--- src/rtl/rcc_pkg.sv ---
// rcc_pkg: shared AHB encodings, FSM state type and default widths
// for the rcc AHB slave front end and its strobe generator.
package rcc_pkg;

  localparam int AW_DEF = 32;
  localparam int DW_DEF = 32;
  localparam int WW_DEF = 4;

  localparam logic [1:0] HTRANS_IDLE   = 2'b00;
  localparam logic [1:0] HTRANS_BUSY   = 2'b01;
  localparam logic [1:0] HTRANS_NONSEQ = 2'b10;
  localparam logic [1:0] HTRANS_SEQ    = 2'b11;

  localparam logic [2:0] HSIZE_BYTE = 3'd0;
  localparam logic [2:0] HSIZE_HALF = 3'd1;
  localparam logic [2:0] HSIZE_WORD = 3'd2;

  typedef enum logic [1:0] {
    ST_IDLE,
    ST_ACCESS,
    ST_ERR1,
    ST_ERR2
  } fe_state_e;

endpackage

--- src/rtl/rcc_ahb_strb_gen.sv ---
// rcc_ahb_strb_gen: hsize + haddr[1:0] -> byte strobes and legality.
// Ports: size, alow in; strb (WW), legal out. Illegal gives strb = 0.
module rcc_ahb_strb_gen
  import rcc_pkg::*;
#(
  parameter int WW = WW_DEF
) (
  input  logic [2:0]    size,
  input  logic [1:0]    alow,
  output logic [WW-1:0] strb,
  output logic          legal
);

  logic [3:0] s4;

  always_comb begin
    s4    = 4'b0000;
    legal = 1'b0;
    unique case (1'b1)
      (size == HSIZE_BYTE): begin
        legal = 1'b1;
        s4    = 4'b0001 << alow;
      end
      (size == HSIZE_HALF): begin
        legal = ~alow[0];
        s4    = alow[1] ? 4'b1100 : 4'b0011;
      end
      (size == HSIZE_WORD): begin
        legal = (alow == 2'b00);
        s4    = 4'b1111;
      end
      default: ;
    endcase
    strb = legal ? WW'(s4) : '0;
  end

endmodule

--- src/rtl/rcc_ahb_slv_fe.sv ---
// rcc_ahb_slv_fe: AHB-lite slave front end issuing mreq to rcc_reg.
// Ports: AHB slave (hsel..hrdata), register side (mreq..mdata, sready,
// sresp, sdata). RCC_AHB_ERR_RESP_EN enables the two-cycle ERROR path.
module rcc_ahb_slv_fe
  import rcc_pkg::*;
#(
  parameter int AW = AW_DEF,
  parameter int DW = DW_DEF,
  parameter int WW = WW_DEF
) (
  input  logic          hclk,
  input  logic          hresetn,
  input  logic          hsel,
  input  logic [AW-1:0] haddr,
  input  logic [1:0]    htrans,
  input  logic          hwrite,
  input  logic [2:0]    hsize,
  input  logic [DW-1:0] hwdata,
  input  logic          hready,
  output logic          hreadyout,
  output logic          hresp,
  output logic [DW-1:0] hrdata,
  output logic          mreq,
  output logic          mwrite,
  output logic [AW-1:0] maddr,
  output logic [WW-1:0] mwstrb,
  output logic [DW-1:0] mdata,
  input  logic          sready,
  input  logic          sresp,
  input  logic [DW-1:0] sdata
);

  fe_state_e     state;
  fe_state_e     state_n;
  fe_state_e     pick;
  logic [AW-1:0] addr_q;
  logic          write_q;
  logic [WW-1:0] strb_q;
  logic [WW-1:0] strb_d;
  logic          legal;
  logic          is_xfer;
  logic          accept;
  logic          serr;
  logic          done;
  logic          open;
  logic          load;

`ifdef RCC_AHB_ERR_RESP_EN
  localparam fe_state_e ST_BAD = ST_ERR1;
  assign serr = sresp;
`else
  // Illegal transfers complete OKAY; sresp has no effect.
  localparam fe_state_e ST_BAD = ST_IDLE;
  logic unused_sresp;
  assign unused_sresp = sresp;
  assign serr = 1'b0;
`endif

  rcc_ahb_strb_gen #(
    .WW(WW)
  ) u_strb (
    .size (hsize),
    .alow (haddr[1:0]),
    .strb (strb_d),
    .legal(legal)
  );

  always_comb begin
    is_xfer = 1'b0;
    unique case (htrans)
      HTRANS_NONSEQ, HTRANS_SEQ: is_xfer = 1'b1;
      HTRANS_IDLE, HTRANS_BUSY:  is_xfer = 1'b0;
    endcase
  end

  assign accept = hsel & hready & is_xfer;
  assign done   = sready & ~serr;

  // A new address phase is only taken where the data
  // phase ends OKAY-ready (IDLE, ERR2, clean completion).
  assign open = (state == ST_IDLE)
              | (state == ST_ERR2)
              | ((state == ST_ACCESS) & done);
  assign load = open & accept & legal;

  always_comb begin
    pick = ST_IDLE;
    if (accept) pick = legal ? ST_ACCESS : ST_BAD;
  end

  always_ff @(posedge hclk) begin
    if (!hresetn) state <= ST_IDLE;
    else          state <= state_n;
  end

  always_ff @(posedge hclk) begin
    if (!hresetn) begin
      addr_q  <= '0;
      write_q <= 1'b0;
      strb_q  <= '0;
    end else if (load) begin
      addr_q  <= haddr;
      write_q <= hwrite;
      strb_q  <= hwrite ? strb_d : '0;
    end
  end

  always_comb begin
    state_n = state;
    unique case (state)
      ST_IDLE:   state_n = pick;
      ST_ACCESS: begin
        if (sready) state_n = serr ? ST_ERR1 : pick;
      end
`ifdef RCC_AHB_ERR_RESP_EN
      ST_ERR1:   state_n = ST_ERR2;
      ST_ERR2:   state_n = pick;
`endif
      default:   state_n = ST_IDLE;
    endcase
  end

  always_comb begin
    hreadyout = 1'b1;
    hresp     = 1'b0;
    hrdata    = '0;
    mreq      = 1'b0;
    mwrite    = 1'b0;
    maddr     = '0;
    mwstrb    = '0;
    mdata     = '0;
    unique case (state)
      ST_ACCESS: begin
        mreq      = 1'b1;
        mwrite    = write_q;
        maddr     = addr_q;
        mwstrb    = strb_q;
        mdata     = write_q ? hwdata : '0;
        // A register error turns the completion into a wait
        // state; ERR1/ERR2 then carry the ERROR response.
        hreadyout = done;
        hrdata    = (sready & ~write_q) ? sdata : '0;
      end
`ifdef RCC_AHB_ERR_RESP_EN
      ST_ERR1: begin
        hreadyout = 1'b0;
        hresp     = 1'b1;
      end
      ST_ERR2: hresp = 1'b1;
`endif
      default: ;
    endcase
  end

endmodule

--- config.mk ---
export PLATFORM = ihp-sg13g2
export DESIGN_NAME = rcc_ahb_slv_fe
export DESIGN_NICKNAME = d
export VERILOG_FILES = /design/src/rtl/rcc_pkg.sv /design/src/rtl/rcc_ahb_strb_gen.sv /design/src/rtl/rcc_ahb_slv_fe.sv
export SDC_FILE = /design/constraint.sdc
export NUM_CORES = 1
export LEC_CHECK = 0
export BUFFER_PORTS_ARGS = -buffer_cell sg13g2_buf_2
export CELL_PAD_IN_SITES_DETAIL_PLACEMENT = 0
export CELL_PAD_IN_SITES_GLOBAL_PLACEMENT = 2
export CORE_MARGIN = 30
export CORE_UTILIZATION = 24
export CTS_CLUSTER_SIZE = 7
export DETAILED_ROUTE_END_ITERATION = 8
export PLACE_DENSITY = 0.92
export SYNTH_ARGS = -nofsm -noshare
export SYNTH_HDL_FRONTEND = slang
export SYNTH_HIERARCHICAL = 1
export SYNTH_SLANG_ARGS = --single-unit
--- constraint.sdc ---
create_clock -name hclk -period 1 [get_ports hclk]
set_input_delay 0.05 -clock hclk [delete_from_list [all_inputs] [get_ports hclk]]
set_output_delay 0.05 -clock hclk [all_outputs]
set_load 0.05 [all_outputs]
==> results of run 1 <==
## state kept, by name (all words and copies together) (netlist names)
signal and count:
state 1, addr_q 32, strb_q 4, write_q 1
## Yosys cell counts, drive strengths merged
library cell,instances
mux2,37
nor3,3
nor2,5
o21ai,2
a22oi,1
dfrbpq,38
nor4,1
and2,171
nor2b,2
inv,2
buf,25
nand2b,1
and3,5
tiehi,1
tielo,1
nand4,1
a21oi,3
xor2,1
## power by group through the flow
stage	registers (uW)	logic (uW)	clock network [uW]
after floorplan	2100	137	0
after global placement	2100	321	0
after detailed placement	2100	327	0
after CTS	2090	338	1110
after global routing	2090	375	1160
final	2090	344	1070
## critical path, stage by stage, from the launching register on
cell      delay, ps
dfrbpq_2        200
and3_2          180
buf_8           100
buf_16           70
and2_1          110
buf_8           100
## final cells by class
type,instances,area share (%)
clock buffers,9,2.62
clock inverters,2,0.134
inverters,2,0.157
multi-input cells,233,31.3
flip-flops and latches,38,23.0
tie cells,39,3.49
repair buffers,257,39.3
## routing by layer
metal | vias up | global-route usage, % | part of all wire, %
Metal1 | 1500 | - | -
Metal2 | 1170 | 14.5 | 58
Metal3 | 12 | 8.34 | 41
Metal4 | 0 | 0 | 0.18
Metal5 | - | 0 | 0
## logic make-up after synthesis
logic type                count (synthesis)  share of synthesized area (%)
and+or+nand+nor                         189                           37.1
DFF                                      38                           39.4
muxes                                    37                           14.5
buffers and inverters                    27                           7.19
AOI/OAI and AO/OA                         6                           1.19
other                                     2                          0.307
xor gates and xnor gates                  1                          0.307
## per-stage QoR
stage                     area [um^2]  hold WS (ps)  setup TNS [ps]  utilization (%)
after floorplan                  5010           186            -749                -
after global placement           7040           291           -2550             36.0
after detailed placement         7040           293           -3270             36.1
after CTS                        7790           113               0             39.9
after global routing             8100           118            -858             41.5
final                            8100           118               0             41.5
## path summary, 6_finish.rpt
kind / startpoint / endpoint / slack [ps] / cells past startpoint
worst min register to register: state[0] / state[0] / 330 / 2
worst max register to register: state[0] / addr_q[10] / 150 / 5
worst max-delay path: state[0] / hrdata[27] / 20 / 5
worst min-delay path: sready / state[0] / 120 / 3
## repair_timing
item	CTS	global route
endpoints found under the setup margin	76	79
resized for setup	76	48
pin swaps	4	22
setup buffers	3	0
==> results.toml, run 1 <==
[timing]
finalSetupViolations = 0
fanout_violations = 0
period_needed_ps = 978
worstMarginPinSlew_ps = 159
finalHoldViolCount = 0
setup_ws_ps = 21.6
fin_crit_sh_pct = 97.8
rsz0062_at_grt = "true"
skew_ps = 2.17
fmax_ghz = 1.02
maxSlewHeadroom_pct = 93.7
slew_viol_final = 0

[global_routing]
grt_max_degree = 9
grt-ovfl-total = 0
grt_pass1_wl_um = 23700
antenna_found_initial = 0
grt_pass1_vias = 2917
grt_use_total_pct = 5.55

[placed_design]
dp.cells = 566
dp_slack_ps = -108
hpwl_um = 15000
place_congestion = 0.614
numPortBuffers = 208

[power]
seqPwrFrac_pct = 59.7
p_leak_uw = 0.786
p_int_uw = 2940
switchingPower_uw = 553
ir_worst_vdd_uv = 6970
power_uw = 3500
power_frac_comb_pct = 9.8
power_density_mw_per_mm2 = 432
switching_share_pct = 15.8
power_frac_clock_pct = 30.5

[yosys]
yosys.area.top_type = "dfrbpq_1"
synthTopCellsByArea = "dfrbpq_1 39%, and2_1 33%, mux2_1 12%"
syn_area_mm2 = 0.00472
yosys_warnings = 4
syn-mean-instance-area_um2 = 15.7
ys_types = 24
syn_inst = 300
yosys_register_bits = 38
synth_seq_area_share_pct = 39.4
synth_top_area_share_pct = 39.4

[final_layout]
layout.cells.non_filler = 580
antenna_cells = 0
regArea_mm2 = 0.00187
final_cell_mix = "157 x buf_2, 156 x and2_1, 54 x buf_8"
multiInputGateArea_mm2 = 0.00253
synthToLayoutAreaGrowth_pct = 71.7
n_fill_cell = 1248
fin_nets = 688
final_common_cell = "buf_2"
drive_gt1_share_pct = 46.6

[route]
drt_first_pass_iters = 4
drtAntennaViolNets = 0
wl_metal4_um = 31
drt_iter0_drc = 73
routed_wl_um = 17700
vias_per_cell = 4.62
wl_per_cell_um = 30.5
drc = 0
drt-metal2-wl_um = 10300
vias = 2682
metal3WireLength_um = 7330

[clock_network]
clock_sinks = 38
root_buffer = "buf_8"
clkLatencyLatePin_ps = 170
cts_tree = "done"
cts_buffer_depth = 2
hold_buffers = 0
clkTransAtPathRegs_ps = 30
numCtsBuffers = 9
htreeDepth = 3

[critical_path]
cp-end-kind = "primary output"
crit_type = "reg2out"
cp_max_fo = 8
cp.arrival_ps = 930
cp-start-kind = "register"
cp.required_ps = 950

[die]
rows = 37
fp.dieH_um = 200
fp.dieArea_mm2 = 0.0401
tap_cells = 0
ios = 212
die_x_um = 200
core_mm2 = 0.0195
initial_core_util_pct = 24.2

[job]
drv_cap = 0

[worst_hold_path]
hp-class = "in2reg"

[outcome]
status = "finished, final reports clean"
Power figures use the tool's default switching activity.
==> run 2: changes to the inputs <==
Settings changed: CORE_UTILIZATION 24 to 23, PLACE_DENSITY 0.92 to 0.94, SYNTH_HIERARCHICAL 1 to not set.
==> run 2 against run 1 <==
  * The run now ends with negative setup slack unresolved
  * Sequential cell count unchanged
  * Via count up 21%
  * Utilization grew 8.9 points
  * Area after synthesis down 6.3%
  * Non-clock buffer count increased by 45
  * Power fell by 8.1%
  * Global-route usage increased by 0.84 points
  * Routed wire length rose by 20%
  * Final cell count grew 9.1%
  * Clock-buffer cell count rose by 5
  * Largest cell class unchanged
==> results.toml, run 2 <==
[critical_path]
worstReg2RegStart = "state[0]"
cp-end-kind = "primary output"
cp.required_ps = 950
crit_path_start = "write_q"
cp.arrival_ps = 1010
cpMaxStageDelayCell = "and3_2"
critPathTopFamily = "simple AND/OR/NAND/NOR gates"
r2r_slack_ps = 80
cp_max_fo = 8
worstPathCellList = "inv_2 > and3_2 > buf_8 > and2_2 > buf_8"
crit_top_cell = "buf_8"
cp-start-kind = "register"
crit_type = "reg2out"
worst-path-buf-inv = 3
max_stage_delay_ps = 230

[route]
vias = 3252
drtAntennaViolNets = 0
wl_per_cell_um = 33.4
routed_wl_um = 21200
vias_per_cell = 5.14
drt_iter0_drc = 163
drt_first_pass_iters = 4
drc = 0

[placed_design]
hpwl_um = 16100
numPortBuffers = 208
place_congestion = 0.645
dp_slack_ps = -30.8
dp.cells = 583

[clock_network]
clock_sinks = 38
clkLatencyLatePin_ps = 230
htreeDepth = 3
clkTransAtPathRegs_ps = 40
root_buffer = "buf_4"
cts_buffer_depth = 2
numCtsBuffers = 9
cts_tree = "done"

[timing]
skew_ps = 6.36
fmax_ghz = 0.944
period_needed_ps = 1060
maxSlewHeadroom_pct = 92.1
worstMarginPinSlew_ps = 199
setup_ws_ps = -59.4
finalSetupViolations = 45
fanout_violations = 0
fin_crit_sh_pct = 106
finalHoldViolCount = 0
slew_viol_final = 0
rsz0062_at_grt = "true"

[yosys]
yosys_register_bits = 38
synth.area.mux_share_pct = 0.410
yosys.area.top_type = "dfrbpq_1"
syn_inst = 313
synthSimpleGateAreaFrac_pct = 31.7
synth_xor_area_share_pct = 0.328
yosys_warnings = 1
synth_top_area_share_pct = 42.1
ys_types = 26
synth_compound_area_share_pct = 16.7
synth_comb_area_leader = "simple AND/OR/NAND/NOR gates"
syn-mean-instance-area_um2 = 14.1
synthTopCellsByArea = "dfrbpq_1 42%, and2_1 21%, o21ai_1 8.2%"
yosysMostFrequentCell = "and2_1"
syn_area_mm2 = 0.00443
synth_top_flop_cell = "dfrbpq_1"
synth.top_cells.by_count = "102 x and2_1, 40 x o21ai_1, 39 x a21oi_1"
synth_seq_area_share_pct = 42.1

[die]
rows = 36
fp.dieH_um = 199
core_mm2 = 0.0188
die_x_um = 199
initial_core_util_pct = 23.5
fp.dieArea_mm2 = 0.0395
ios = 212
tap_cells = 0

[outcome]
status = "finished with violations"
violations = "negative setup slack"

[final_layout]
top_register = "addr_q"
synthToLayoutAreaGrowth_pct = 114
fin_nets = 736
final_common_cell = "buf_8"
top_regs = "addr_q x32, strb_q x4"
final_cell_mix = "126 x buf_8, 117 x buf_2, 56 x and2_2"
antenna_cells = 0
layout.cells.non_filler = 633
largest_reg_flops = 32
drive_gt1_share_pct = 51.0

[job]
drv_cap = 0

[worst_hold_path]
hp-class = "in2reg"
hp-start = "hwrite"

[global_routing]
grt-ovfl-total = 0
grt_use_total_pct = 6.38
grt_max_degree = 9
antenna_found_initial = 0
grt_pass1_wl_um = 27100
grt_pass1_vias = 3286

[power]
ir_worst_vdd_uv = 4520
power_uw = 3220
power_density_mw_per_mm2 = 339
p_leak_uw = 0.717
run 2: power by group:
group	switching [uW]	internal, uW
logic	151	229
registers	4.98	2070
clock network	369	392
run 2: through the flow:
step	hold WS (ps)	util, %	TNS [ps]	cell area [um^2]
after detailed placement	227	37.1	-88.7	6970
after global routing	18.3	50.4	-5670	9490
after global placement	225	37.1	-12.6	6970
after floorplan	159	-	0	4760
after CTS	0.507	45.8	-1580	8610
final	24.0	50.4	-1500	9490
run 2: area by class of cell:
type | count | area, um^2
clock buffer | 14 | 167
sequential | 38 | 1870
tie | 39 | 283
clock inverter | 2 | 10.9
multi-input combinational | 235 | 2280
fill | 1031 | 9320
inverter | 3 | 18.1
timing repair buffer | 302 | 4860
run 2: path summary, 6_finish.rpt:
kind | cells after the start | endpoint
hold reg to reg | 2 | addr_q[8]
setup reg to reg | 6 | addr_q[23]
hold / removal | 3 | write_q
setup / recovery | 5 | hrdata[15]
run 2: logic make-up (layout without fill, tap and decap cells):
logic type / after synthesis / after routing
other: 2 / 39
muxes: 1 / 1
buffers and inverters: 38 / 321
and+or+nand+nor: 152 / 152
DFF: 38 / 38
xor gates and xnor gates: 1 / 1
AOI/OAI and AO/OA: 81 / 81
run 2: worst register-to-register path, stage delays in order, from the launching register on:
cell and delay (ps):
dfrbpq_2 200, nor2b_2 90, inv_1 60, buf_2 140, buf_2 120, nand3_1 100, a21oi_1 80
run 2: what timing repair did:
action | in CTS | in global routing
setup buffers | 1 | 4
resized for setup | 160 | 111
endpoints found under the setup margin | 101 | 104
hold endpoints to repair | 27 | 3
pin swaps | 30 | 25
hold buffers | 27 | 3
run 2: layer usage:
metal	routed length [um]	part of all wire [%]	GRT usage, %
Metal5	0	0	0
Metal4	518	2.4	0
Metal3	10600	50	11.8
Metal2	10000	47	14.0
==> run 3: changes to the inputs <==
Settings changed: SETUP_SLACK_MARGIN set to 0.5.
==> run 3 against run 2 <==
  * The flow finishes with violations (negative hold slack, negative setup slack)
  * Register-to-register slack worse by 30 ps
  * Routed wire length up 0.47%
  * Clock-buffer cell count unchanged
  * Setup slack better by 6.0 ps
  * Critical path depth unchanged
  * Sequential share of layout area down 0.43 points
  * Global-route usage up 0.41 points
  * Utilization up 1.1 points
  * Clock skew down 1.7 ps
  * Via count up 2.8%
==> results.toml, run 3 (synthesis results as in run 2) <==
[critical_path]
worst-path-buf-inv = 3
worstPathCellList = "and3_2 > buf_8 > buf_2 > and2_2 > buf_8"
cp.required_ps = 950
cpMaxStageDelayCell = "dfrbpq_2"
cp-end-kind = "primary output"
cp_max_fo = 8
cp-start-kind = "register"
cp.arrival_ps = 1000
r2r_slack_ps = 50
reg2reg_depth = 6
critPathTopFamily = "simple AND/OR/NAND/NOR gates"
worstReg2RegStart = "state[0]"
crit_top_cell = "buf_8"
max_stage_delay_ps = 210
rr_endpoint = "strb_q[1]"
crit_type = "reg2out"

[final_layout]
largest_reg_flops = 32
top_register = "addr_q"
final_util_pct = 51.6
fin_nets = 731
antenna_cells = 0
final_cell_mix = "113 x buf_2, 105 x buf_8, 101 x and2_2"
top_regs = "addr_q x32, strb_q x4"
final_common_cell = "buf_2"
drive_gt1_share_pct = 59.9
synthToLayoutAreaGrowth_pct = 119

[placed_design]
dp_slack_ps = -19.2
hpwl_um = 15800
numPortBuffers = 208
place_congestion = 0.639

[power]
power_density_mw_per_mm2 = 330
p_leak_uw = 0.707
ir_worst_vdd_uv = 4950
power_uw = 3200

[timing]
fin_crit_sh_pct = 105
rsz0062_at_grt = "true"
skew_ps = 4.70
finalSetupViolations = 50
slew_viol_final = 0
period_needed_ps = 1050
maxSlewHeadroom_pct = 93.4
fmax_ghz = 0.949
fin_hold_ws_ps = -1.41
setup_ws_ps = -53.3
finalHoldViolCount = 1
worstMarginPinSlew_ps = 165
fanout_violations = 0

[worst_hold_path]
hp-class = "in2reg"
hp-start = "haddr[24]"
min_path_cells = 3
holdPathEnd = "addr_q[24]"

[clock_network]
clkLatencyLatePin_ps = 230
clkTransAtPathRegs_ps = 50
htreeDepth = 3
clock_sinks = 38
root_buffer = "buf_4"
cts_buffer_depth = 2
numCtsBuffers = 9
cts_tree = "done"

[die]
fp.dieH_um = 199
tap_cells = 0
die_x_um = 199
ios = 212
rows = 36
fp.dieArea_mm2 = 0.0395
initial_core_util_pct = 23.5
core_mm2 = 0.0188

[outcome]
status = "finished with violations"
violations = "negative hold slack, negative setup slack"

[route]
drtAntennaViolNets = 0
vias_per_cell = 5.32
drt-metal2-wl_um = 10000
drc = 0
metal3WireLength_um = 11000
wl_metal4_um = 233
routed_wl_um = 21300
top_layer_used = "Metal5"
vias = 3342
drt_first_pass_iters = 4
wl_per_cell_um = 33.9
drt_iter0_drc = 205

[global_routing]
grt_max_degree = 9
antenna_found_initial = 0
grt-ovfl-total = 0
grt_use_total_pct = 6.80
grt_pass1_wl_um = 28800
grt_pass1_vias = 3490

[job]
drv_cap = 0
run 3: per-stage QoR:
step / area (um^2) / setup TNS [ps] / hold WS (ps) / instances
final: 9700 / -1380 / -1.41 / 628
after global placement: 7020 / 0 / 228 / 582
after global routing: 9700 / -9520 / -23.0 / 628
after CTS: 9520 / -2050 / -16.0 / 622
after floorplan: 5460 / 0 / 159 / 350
after detailed placement: 7020 / -31.9 / 232 / 582
run 3: layout make-up:
| type | count | area, um^2 |
|---|---|---|
| inverter | 3 | 30.8 |
| timing repair buffer | 297 | 4960 |
| sequential | 38 | 1870 |
| fill | 1039 | 9110 |
| clock inverter | 2 | 10.9 |
| clock buffer | 14 | 167 |
| tie | 39 | 283 |
| multi-input combinational | 235 | 2380 |
run 3: repair_timing:
| item | 4_1_cts | 5_1_grt |
|---|---|---|
| hold buffers | 10 | 3 |
| pin swaps | 40 | 32 |
| gates resized for setup | 261 | 13 |
| setup endpoints to repair | 141 | 141 |
| endpoints found under the hold margin | 29 | 17 |
| setup buffers | 14 | 3 |
run 3: where the power goes:
part	total, uW	switching [uW]	internal [uW]
combinational	352	151	201
clock	777	384	392
sequential	2070	4.94	2070
total	3200	541	2660
run 3: worst max-delay path by stage:
stage               slack [ps]    endpoint  cells past startpoint  startpoint
finish                     -50   hrdata[4]                      5    state[0]
global placement             2  addr_q[20]                      7    hsize[1]
floorplan                  120   strb_q[1]                      7    hsize[1]
global route              -150   hrdata[8]                      5    state[0]
detailed placement         -20  addr_q[19]                      7    hsize[1]
CTS                        -60   hrdata[8]                      5    state[0]
run 3: per-layer routing:
| layer | track usage [%] | vias to the layer above |
|---|---|---|
| Metal5 | 0 | - |
| Metal4 | 0 | 3 |
| Metal3 | 12.4 | 62 |
| Metal2 | 15.0 | 1615 |
| Metal1 | - | 1662 |
run 3: tightest hold or removal path, cell delays in order:
cell     delay (ps)
buf_2            60
nand3_1          40
a21oi_1          50
